**config.mk**
```make
export PLATFORM = asap7
export DESIGN_NAME = sync_fifo
export DESIGN_NICKNAME = d
export VERILOG_FILES = /design/src/rtl/sync_fifo.sv
export SDC_FILE = /design/constraint.sdc
export NUM_CORES = 1
export LEC_CHECK = 0
export BUFFER_PORTS_ARGS = -buffer_cell BUFx2_ASAP7_75t_R
export CORE_ASPECT_RATIO = 1.1
export CORE_MARGIN = 0.75
export CORE_UTILIZATION = 60
export CORNER = BC
export CTS_BUF_LIST = BUFx8_ASAP7_75t_R
export DETAILED_ROUTE_END_ITERATION = 10
export PLACE_DENSITY = 0.83
export REMOVE_ABC_BUFFERS = 1
export SLEW_MARGIN = 5
export SYNTH_ARGS = -nofsm -noshare
export SYNTH_HDL_FRONTEND = slang
export SYNTH_SLANG_ARGS = --single-unit
```
**constraint.sdc**
```tcl
# times in ps, capacitances in fF
create_clock -name clk -period 230 [get_ports clk]
set_input_delay 46 -clock clk [delete_from_list [all_inputs] [get_ports clk]]
set_output_delay 46 -clock clk [all_outputs]
set_load 0.5 [all_outputs]
```
**src/rtl/sync_fifo.sv**
```systemverilog
// Show-ahead synchronous FIFO holding expected results for in-flight operations.
// Flush empties it in one cycle and wins over a simultaneous push or pop.
module sync_fifo #(
    parameter  int W     = 9,
    parameter  int DEPTH = 4,
    localparam int AW    = $clog2(DEPTH)
) (
    input  logic          clk,
    input  logic          rst_n,
    input  logic          push_i,
    input  logic          pop_i,
    input  logic          flush_i,
    input  logic [W-1:0]  din_i,
    output logic [W-1:0]  dout_o,
    output logic          full_o,
    output logic          empty_o,
    output logic [AW:0]   level_o
);
    logic [W-1:0]  mem_q [DEPTH];
    logic [AW-1:0] wr_q, rd_q;
    logic [AW:0]   cnt_q;
    logic          do_push, do_pop;

    assign full_o  = (cnt_q == (AW+1)'(DEPTH));
    assign empty_o = (cnt_q == '0);
    assign level_o = cnt_q;
    assign dout_o  = mem_q[rd_q];
    assign do_push = push_i && !full_o;
    assign do_pop  = pop_i && !empty_o;

    always_ff @(posedge clk or negedge rst_n) begin
        if (!rst_n) begin
            wr_q  <= '0;
            rd_q  <= '0;
            cnt_q <= '0;
        end else if (flush_i) begin
            wr_q  <= '0;
            rd_q  <= '0;
            cnt_q <= '0;
        end else begin
            if (do_push) wr_q <= wr_q + AW'(1);
            if (do_pop)  rd_q <= rd_q + AW'(1);
            cnt_q <= cnt_q + (AW+1)'(do_push) - (AW+1)'(do_pop);
        end
    end

    // Storage needs no reset: the pointers define what is valid.
    always_ff @(posedge clk) begin
        if (do_push && !flush_i) mem_q[wr_q] <= din_i;
    end
endmodule

```
== Yosys cells after proc, flatten, opt, wreduce, memory -nomap -nowiden ==
Memories as Yosys holds them, arrays and structs flattened.
Cells that the tools add are included.

* Register bits after elaboration: 7
* Bits in writable memories: 36
* Input port bits: 14
* Output and inout bits: 14
* Word-level logic and storage cells: 25
* Memories: 1

* Add/sub/neg operators: 4
* Equal/unequal tests: 1
* Mux-type cells: 7
* Reduce and logical (&&, ||, !) cells: 9

{| class="wikitable"
|+ Memory list
! name !! depth !! bits a word !! read ports !! clocked after Yosys merged registers in !! write ports !! RTL line !! RTL
|-
| mem_q || 4 || 9 || 1 || 0 || 1 || 19 || <nowiki>logic [W-1:0] mem_q [DEPTH];</nowiki>
|}

{| class="wikitable"
|+ Operator list
! operator !! number
|-
| $mux W2 || 4
|-
| $add A2 B1 Y2 const B || 2
|-
| $reduce_bool A2 Y1 || 2
|-
| $add A3 B1 Y3 || 1
|-
| $eq A3 B3 Y1 const B || 1
|-
| $logic_and A1 B1 Y1 || 3
|-
| $logic_not A1 Y1 || 3
|-
| $logic_not A3 Y1 || 1
|-
| $mux W3 || 1
|-
| $sub A3 B1 Y3 || 1
|-
| $mux W1 || 2
|}

== Longest topological paths before layout ==
Gate-level depths: netlist (run 1).

* Depth after elaboration: 6
* Depth in mapped cells: 7
* Depth with buffers taken out: 7

== Worst setup path after synthesis (run 1) ==
No wires, ideal clock.

* Path kind: register to register
* Start point: register cnt_q[1] (netlist: level_o[1])
* End point: register cnt_q[2] (netlist: level_o[2])
* Library setup time: 14.6 ps
* Arrival time: 190.9 ps
* Path slack: 24.4 ps
* Stages on the path, launching flop included: 8
* Buffers on the path: 0
* Cells stage by stage: DFFASRHQNx1 -> AND3x2 -> OR2x2 -> AOI21x1 -> FAx1 -> XNOR2x2 -> XNOR2x2 -> AND2x2

* Elaborated cells between the ends (all ways): 9

{| class="wikitable"
|+ RTL lines
! what !! RTL line !! RTL
|-
| start: declaration || 21 || <nowiki>logic [AW:0] cnt_q;</nowiki>
|-
| start signal: assignment || 43 || <nowiki>cnt_q <= cnt_q + (AW+1)'(do_push) - (AW+1)'(do_pop);</nowiki>
|-
| $logic_not A3 Y1 || 25 || <nowiki>assign empty_o = (cnt_q == '0);</nowiki>
|-
| net empty_o || 16 || <nowiki>output logic empty_o,</nowiki>
|-
| $logic_not A1 Y1 || 29 || <nowiki>assign do_pop = pop_i && !empty_o;</nowiki>
|-
| $logic_and A1 B1 Y1 || 29 ||
|-
| $sub A3 B1 Y3 || 43 ||
|-
| $mux W3 || 36 || <nowiki>end else if (flush_i) begin</nowiki>
|}

The timed path passes the listed nets, and every way through them passes these cells.
A chain may end at the register's enable or synchronous reset.

== Worst setup path after layout (run 1) ==
* Start point: register rd_q[0]
* End point: output port dout_o[5]

* Word-level cells in the longest chain between the ends: 1

{| class="wikitable"
|+ RTL lines
! what !! RTL line !! RTL
|-
| start: declaration || 20 || <nowiki>logic [AW-1:0] wr_q, rd_q;</nowiki>
|-
| start signal: assignment || 42 || <nowiki>if (do_pop) rd_q <= rd_q + AW'(1);</nowiki>
|-
| $mem_v2 Z4 W9 || -- ||
|-
| end: declaration || 14 || <nowiki>output logic [W-1:0] dout_o,</nowiki>
|}

No other way between the ends.

==> impl_metrics.tcl, run 1 <==
set metrics [dict create \
    synthArstFlopShare_pct 16.3 \
    status "complete, no violations" \
    drcViolationCount 0 \
    clock_path_buffers 2 \
    hold_buffers 0 \
    synth_seq_cells 43 \
    wl_per_cell_um 1.56 \
    rsz0062_at_grt "no" \
    drtIter0Drc 66 \
    drt_wl_total_um 535 \
    register_area_um2 13.2 \
    gp_congestion 0.535 \
    end_kind "output pin" \
    drive_gt1_share_pct 29.0 \
    finalCritPeriodShare_pct 98.0 \
    maxCapViolations 0 \
    final-max-slew-violation-count 0 \
    final_area_um2 35.6 \
    fin_skew_ps 2.07 \
    synth_area_um2 31.4 \
    synth-seq-area-share_pct 41.8 \
    synth_cells 254 \
    timing.fmax_mhz 4440 \
    post_cts_resized 0 \
    crit_type "reg -> out" \
    drtAntennaViolNets 0 \
    design.die.area_um2 76.4 \
    die-height_um 9.09 \
    post-route-util_pct 71.2 \
    grt_pass1_vias 2092 \
    synth_top_area_share_pct 33.4 \
    layout_common_cells "INVx1 (46), AO21x1 (44), AND3x1 (36), DFFHQNx1 (36), BUFx2 (27)" \
    placed_area_um2 34.6 \
    final_common_cell "INVx1" \
    clkSinkCount 43 \
    std_cell_rows 27 \
    io-pin-count 28 \
    cts_setup_buffers 0 \
    core_um2 50.0 \
    start_util_pct 62.9 \
    hold_viol 0 \
    synth-main-ff-cell "DFFHQNx1" \
    grt_overflow_total 0 \
    crit_path_start_kind "flip-flop" \
    r2r-start "level_o[0]$_DFF_PN0_" \
    reg2regPathDepth 7 \
    syn_to_final_growth_pct 13.2 \
    path_max_fanout 39 \
    arrival_ps 179 \
    min_path_type "in -> async" \
    firstDrtPassIters 2 \
    p_leak_uw 0.0208 \
    synth_cell_types 28 \
    dp_hpwl_um 359 \
    fp.dieW_um 8.40 \
    r2r_setup_slack_ps 38 \
    p_per_area_nw_per_um2 37400 \
    fin_crit_ps 225 \
    antennaDiodeCount 0 \
    cts-root-buf "BUFx8" \
    worstPathRequired_ps 184 \
    clock_latency_ps 36 \
    path_clk_slew_ps 13 \
    cts_htree_levels 2 \
    synthTopCellsByArea "DFFHQNx1 (33%), AO21x1 (12%), AND3x1 (10%)" \
    via_count 2221 \
    fillers 292 \
    io_buffer_count 27 \
    setup_viol 0 \
    grt_pass1_wl_um 880 \
    grt_max_degree 40 \
    yosysWarnings 1 \
    vias_per_cell 6.46 \
    worstMarginPinSlew_ps 71.1 \
    gr-usage-all-layers_pct 9.41 \
    max_slew_margin_pct 77.8 \
    ir_drop_uv 6820 \
    fin_nets 304 \
    r2r_end "level_o[2]$_DFF_PN0_" \
    yosys.area.top_type "DFFHQNx1" \
    numCtsBuffers 5 \
    multi_input_area_um2 14.9 \
    cts_tree "done" \
    syn_avg_cell_area_um2 0.124 \
]
[worst max-delay path: stages, from the launching register on]
cell	delay, ps
DFFASRHQNx1	42
BUFx6f	27
NAND2x1	8
OA211x2	27
AO21x1	16
BUFx2	13
[area by class of cell]
class                      instances  area share [%]
tie                                7           0.860
sequential                        43            36.9
multi-input combinational        153            41.9
clock inverter                     3           0.409
clock buffer                       5            2.46
timing repair buffer              35            7.66
tap                               54            4.42
inverter                          44            5.41
[how the worst max path moves through the flow]
| stage | startpoint | to | cells past startpoint |
|---|---|---|---|
| 5_1_grt | rd_q[0]$_DFFE_PN0P_ | dout_o[6] | 5 |
| 4_1_cts | rd_q[0]$_DFFE_PN0P_ | dout_o[6] | 5 |
| 2_1_floorplan | rd_q[0]$_DFFE_PN0P_ | dout_o[7] | 2 |
| 3_3_place_gp | pop_i | level_o[2]$_DFF_PN0_ | 8 |
| 6_report | rd_q[0]$_DFFE_PN0P_ | dout_o[5] | 5 |
| 3_5_place_dp | pop_i | level_o[2]$_DFF_PN0_ | 8 |
[registers in the layout, indices dropped and copies added (netlist names)]
| signal | flops |
|---|---|
| level_o | 3 |
| mem_q | 36 |
| wr_q | 2 |
| rd_q | 2 |
[logic make-up after synthesis]
| family | Yosys count | share of synthesized area, % |
|---|---|---|
| buffers and inverters | 57 | 10.7 |
| other | 1 | 0.139 |
| XOR/XNOR | 4 | 2.04 |
| adder cells (fa/ha/maj) | 1 | 0.649 |
| AO/OA/AOI/OAI | 74 | 23.3 |
| AND/OR/NAND/NOR | 74 | 21.4 |
| flip-flops | 43 | 41.8 |
[cells in the mapped netlist (3+ instances only)]
| library cell | n |
|---|---|
| OR3x1 | 3 |
| AND2x2 | 6 |
| DFFHQNx1 | 36 |
| AND3x1 | 36 |
| DFFASRHQNx1 | 7 |
| AO21x1 | 44 |
| NOR2x1 | 10 |
| OA21x2 | 4 |
| BUFx2 | 6 |
| NAND2x2 | 4 |
| INVx1 | 44 |
| AO21x2 | 9 |
| BUFx6f | 3 |
| OA211x2 | 13 |
| NAND2x1 | 13 |
[stage by stage]
stage | TNS (ps) | worst slack (ps) | std cells | power (uW) | hold slack [ps]
2_1_floorplan | -14.0 | -5.47 | 247 | 1010 | 29.1
3_3_place_gp | 0 | 30.1 | 336 | 1140 | 44.3
3_5_place_dp | 0 | 28.0 | 336 | 1140 | 44.4
4_1_cts | 0 | 6.39 | 344 | 1330 | 5.14
5_1_grt | 0 | 1.23 | 344 | 1370 | 5.41
6_report | 0 | 4.69 | 344 | 1330 | 4.56
[report_power, final]
part,total (uW),switching (uW),internal [uW]
clock,197,94.9,102
combinational,584,261,322
sequential,550,64.5,485
[metal layers]
metal  vias to the layer above  track usage (%)  wire length [um]
M7                           -                0                 0
M1                         893                -                 -
M5                           0             3.11                20
M6                           0                0                 0
M3                         122             20.7               275
M2                        1183             18.6               186
M4                          23             3.13                53
Note: power is estimated with default switching activity, not from simulation.
==> run 2: changes to the inputs <==
--- a/config.mk
+++ b/config.mk
@@ -13,7 +13,6 @@
 export CTS_BUF_LIST = BUFx8_ASAP7_75t_R
 export DETAILED_ROUTE_END_ITERATION = 10
 export PLACE_DENSITY = 0.83
-export REMOVE_ABC_BUFFERS = 1
 export SLEW_MARGIN = 5
 export SYNTH_ARGS = -nofsm -noshare
 export SYNTH_HDL_FRONTEND = slang
==> run 2 against run 1 <==
Compared with the run above:
- sequential power about the same
- critical path depth stayed put
- clock-buffer cell count up 1
- clock power is 16% higher
- utilization rose by 0.55 points
- register-to-register slack worse by 2 ps
- clock skew decreased by 0.85 ps
- flip-flop and latch count did not move
- critical path type unchanged
==> impl_metrics.tcl, run 2 (synthesized netlist as in run 1, its figures left out) <==
set metrics [dict create \
    syn_to_final_growth_pct 14.1 \
    drt_wl_total_um 557 \
    placed_area_um2 34.6 \
    fin_crit_ps 225 \
    grt_max_degree 21 \
    path_cells "BUFx3 -> NAND2x1 -> OA211x2 -> AO21x1 -> BUFx2" \
    fin_skew_ps 1.22 \
    grt_overflow_total 0 \
    start_util_pct 62.9 \
    dp_hpwl_um 392 \
    drtAntennaViolNets 0 \
    p_leak_uw 0.0210 \
    m2_length_um 205 \
    via_count 2247 \
    m4_length_um 41 \
    fin_nets 305 \
    register_area_um2 13.2 \
    rsz0062_at_grt "yes" \
    hold_buffers 0 \
    numCtsBuffers 5 \
    io_buffer_count 27 \
    hold_viol 0 \
    status "complete, no violations" \
    final-max-slew-violation-count 0 \
    largest_reg_flops 36 \
    die-height_um 9.09 \
    min_path_type "in -> async" \
    grt_pass1_vias 2093 \
    path_clk_slew_ps 12 \
    io-pin-count 28 \
    crit_path_start_kind "flip-flop" \
    final_area_um2 35.9 \
    drive_gt1_share_pct 29.9 \
    gp_congestion 0.528 \
    fillers 293 \
    worstPathRequired_ps 184 \
    layout_common_cells "INVx1 (44), AO21x1 (44), AND3x1 (36), DFFHQNx1 (36), BUFx2 (27)" \
    end_kind "output pin" \
    grt_pass1_wl_um 919 \
    cts_tree "done" \
    antennaDiodeCount 0 \
    design.die.area_um2 76.4 \
    gr-usage-all-layers_pct 9.89 \
    worstMarginPinSlew_ps 69.4 \
    path_max_fanout 19 \
    cpPeakStageDelay_ps 44 \
    post-route-util_pct 71.8 \
    crit_type "reg -> out" \
    timing.fmax_mhz 4450 \
    cts_htree_levels 2 \
    maxCapViolations 0 \
    critPathSlowestCell "DFFASRHQNx1" \
    max_flop_register "mem_q" \
    clock_latency_ps 36 \
    drcViolationCount 0 \
    path_delay_family "flip-flops" \
    ir_drop_uv 7200 \
    critPathBufInv 2 \
    drtIter0Drc 56 \
    clock_path_buffers 2 \
    firstDrtPassIters 2 \
    wl_per_cell_um 1.61 \
    fp.dieW_um 8.40 \
    m3_length_um 291 \
    max_slew_margin_pct 78.3 \
    p_per_area_nw_per_um2 38100 \
    clkSinkCount 43 \
    core_um2 50.0 \
    arrival_ps 179 \
    multi_input_area_um2 14.9 \
    finalCritPeriodShare_pct 97.8 \
    vias_per_cell 6.51 \
    worst_hold_slack_ps 4.58 \
    std_cell_rows 27 \
    cts-root-buf "BUFx8" \
    setup_viol 0 \
]
-- run 2: metrics by stage --
| step | TNS (ps) | setup slack (ps) | cells | power, uW |
|---|---|---|---|---|
| CTS | 0 | 5.97 | 345 | 1370 |
| detailed placement | 0 | 28.0 | 337 | 1140 |
| global route | -1.72 | -1.33 | 345 | 1410 |
| finish | 0 | 5.04 | 345 | 1370 |
| floorplan | 0 | 24.5 | 260 | 1030 |
| global placement | 0 | 30.6 | 337 | 1140 |
-- run 2: worst paths after layout --
path                                       start               endpoint  cells after the start  slack [ps]
setup / recovery             rd_q[0]$_DFFE_PN0P_              dout_o[6]                      5           5
hold / removal                             rst_n    wr_q[0]$_DFFE_PN0P_                      1           5
setup reg to reg            level_o[1]$_DFF_PN0_   level_o[2]$_DFF_PN0_                      7          36
hold reg to reg            mem_q[3][1]$_DFFE_PP_  mem_q[3][1]$_DFFE_PP_                      2          45
max in group asynchronous                  rst_n   level_o[0]$_DFF_PN0_                      1         214
min in group clk                        din_i[6]  mem_q[3][6]$_DFFE_PP_                      2          26
-- run 2: power breakdown --
group	leakage [uW]	internal, uW	switching (uW)
sequential	0.00644	485	63.8
combinational	0.0135	323	266
clock	0.00106	124	104
total	0.0210	932	434
-- run 2: metal layers --
metal | part of all wire, % | global-route usage, %
M7 | 0 | 0
M6 | 0 | 0
M5 | 3.4 | 3.76
M4 | 7.4 | 2.07
M3 | 52 | 21.1
M2 | 37 | 21.1
-- run 2: cell type report --
cell class | count | share of cell area, %
tap | 54 | 4.39
tie | 7 | 0.853
inverter | 44 | 5.36
clock buffer | 6 | 2.93
timing repair buffer | 36 | 7.76
multi-input combinational | 153 | 41.5
clock inverter | 2 | 0.528
sequential | 43 | 36.7
-- run 2: timing repair --
action,CTS,global route
resized for setup,0,1
setup buffers,0,0
endpoints found under the setup margin,0,1
==> run 3: changes to the inputs <==
--- a/config.mk
+++ b/config.mk
@@ -6,13 +6,15 @@
 export NUM_CORES = 1
 export LEC_CHECK = 0
 export BUFFER_PORTS_ARGS = -buffer_cell BUFx2_ASAP7_75t_R
+export CELL_PAD_IN_SITES_DETAIL_PLACEMENT = 1
+export CELL_PAD_IN_SITES_GLOBAL_PLACEMENT = 1
 export CORE_ASPECT_RATIO = 1.1
 export CORE_MARGIN = 0.75
-export CORE_UTILIZATION = 60
+export CORE_UTILIZATION = 47
 export CORNER = BC
 export CTS_BUF_LIST = BUFx8_ASAP7_75t_R
 export DETAILED_ROUTE_END_ITERATION = 10
-export PLACE_DENSITY = 0.83
+export PLACE_DENSITY_LB_ADDON = 0.1
 export SLEW_MARGIN = 5
 export SYNTH_ARGS = -nofsm -noshare
 export SYNTH_HDL_FRONTEND = slang
==> run 3 against run 2 <==
Compared with the run above:
- flip-flop and latch count unchanged
- non-clock buffer count unchanged
- hold slack worse by 0.28 ps
- total power down 1.1%
- clock skew up 0.93 ps
- clock-buffer cell count down 1
- combinational power about the same
- sequential power about the same
- clock power down 7%
- worst setup slack better by 0.19 ps
==> impl_metrics.tcl, run 3 (synthesized netlist as in run 1, its figures left out) <==
set metrics [dict create \
    status "complete, no violations" \
    path_clk_slew_ps 14 \
    fp.dieW_um 9.30 \
    cts_tree "done" \
    hold_viol 0 \
    drtAntennaViolNets 0 \
    crit_path_start_kind "flip-flop" \
    grt_overflow_total 0 \
    syn_to_final_growth_pct 14.7 \
    combPwrFrac_pct 43.5 \
    clock_path_buffers 2 \
    gp_congestion 0.538 \
    clock_latency_ps 37 \
    std_cell_rows 31 \
    end_kind "output pin" \
    grt_pass1_vias 2141 \
    largest_reg_flops 36 \
    worstMarginPinSlew_ps 71.5 \
    hold_buffers 0 \
    net-switching-power_uw 436 \
    min_path_type "in -> async" \
    timing.fmax_mhz 4450 \
    drtIter0Drc 47 \
    setup_viol 0 \
    cts-root-buf "BUFx8" \
    via_count 2226 \
    clkSinkCount 43 \
    p_int_uw 916 \
    p_leak_uw 0.0211 \
    dp_hpwl_um 430 \
    drive_gt1_share_pct 29.9 \
    path_max_fanout 39 \
    m3_length_um 317 \
    core_um2 65.1 \
    maxCapViolations 0 \
    p_total_uw 1350 \
    fillers 485 \
    grt_pass1_wl_um 988 \
    rsz0062_at_grt "no" \
    seqPwrFrac_pct 40.7 \
    max_flop_register "mem_q" \
    grt_max_degree 40 \
    firstDrtPassIters 3 \
    worstPathRequired_ps 184 \
    crit_type "reg -> out" \
    fin_skew_ps 2.15 \
    gr-usage-all-layers_pct 8.47 \
    m4_length_um 36 \
    power_frac_clock_pct 15.7 \
    design.die.area_um2 93.7 \
    layout_common_cells "INVx1 (44), AO21x1 (44), AND3x1 (36), DFFHQNx1 (36), BUFx2 (27)" \
    die-height_um 10.1 \
    max_slew_margin_pct 77.7 \
    finalCritPeriodShare_pct 97.7 \
    start_util_pct 48.3 \
    switching_share_pct 32.2 \
    drt_wl_total_um 628 \
    cts_htree_levels 2 \
    tns_ps 0 \
    numCtsBuffers 5 \
    fin_nets 305 \
    io_buffer_count 27 \
    arrival_ps 179 \
    final-max-slew-violation-count 0 \
    wl_per_cell_um 1.78 \
    vias_per_cell 6.31 \
    fin_crit_ps 225 \
    io-pin-count 28 \
    p_per_area_nw_per_um2 37500 \
    m2_length_um 257 \
    ir_drop_uv 6470 \
    antennaDiodeCount 0 \
    drcViolationCount 0 \
]
## run 3: final cells by class
class	count	area [um^2]	share of cell area, %
well taps	62	1.81	5.01
clock buffers	5	0.875	2.43
clock inverters	3	0.233	0.647
tie cells	7	0.306	0.849
flip-flops and latches	43	13.2	36.5
repair buffers	36	2.87	7.96
inverters	44	1.92	5.34
multi-input cells	153	14.9	41.3
## run 3: final timing paths
| check | start | end | slack [ps] | depth (start not counted) |
|---|---|---|---|---|
| worst min-delay path | rst_n | level_o[1]$_DFF_PN0_ | 4 | 1 |
| worst max register to register | level_o[1]$_DFF_PN0_ | level_o[2]$_DFF_PN0_ | 28 | 7 |
| max in group asynchronous | rst_n | rd_q[1]$_DFFE_PN0P_ | 214 | 1 |
| worst max-delay path | rd_q[0]$_DFFE_PN0P_ | dout_o[4] | 5 | 5 |
| min in group clk | din_i[6] | mem_q[3][6]$_DFFE_PP_ | 24 | 2 |
| worst min register to register | mem_q[3][3]$_DFFE_PP_ | mem_q[3][3]$_DFFE_PP_ | 45 | 2 |
## run 3: worst max-delay path: stages (launching register included)
cell	delay, ps
DFFASRHQNx1	43
BUFx10	26
NAND2x1	8
OA211x2	26
AO21x1	17
BUFx2	13
## run 3: power groups by stage
stage               combinational (uW)  clock, uW  sequential (uW)
finish                             588        213              551
global route                       620        222              557
CTS                                591        213              553
detailed placement                 588          0              562
global placement                   585          0              561
floorplan                          470          0              563
## run 3: stage by stage
| stage | hold slack, ps | instance area [um^2] | worst slack [ps] | util (%) | instances |
|---|---|---|---|---|---|
| 3_3_place_gp | 44.2 | 34.9 | 29.3 | 53.6 | 345 |
| 4_1_cts | 4.91 | 36.0 | 3.16 | 55.3 | 353 |
| 5_1_grt | 4.64 | 36.1 | 2.12 | 55.4 | 353 |
| 6_report | 4.30 | 36.1 | 5.23 | 55.4 | 353 |
| 3_5_place_dp | 44.4 | 34.9 | 28.1 | 53.6 | 345 |
| 2_1_floorplan | 29.1 | 31.7 | 24.5 | - | 260 |
## run 3: what timing repair did
| action | 4_1_cts | 5_1_grt |
|---|---|---|
| setup endpoints to repair | 0 | 5 |
| resized for setup | 0 | 2 |
| setup buffers | 0 | 0 |
## run 3: layer usage
metal	GRT usage, %	part of all wire [%]	vias to the layer above
M7	0	0	-
M1	-	-	895
M5	2.35	2.5	0
M2	18.4	41	1207
M4	2.04	5.7	22
M3	18.1	50	102
M6	0	0	0
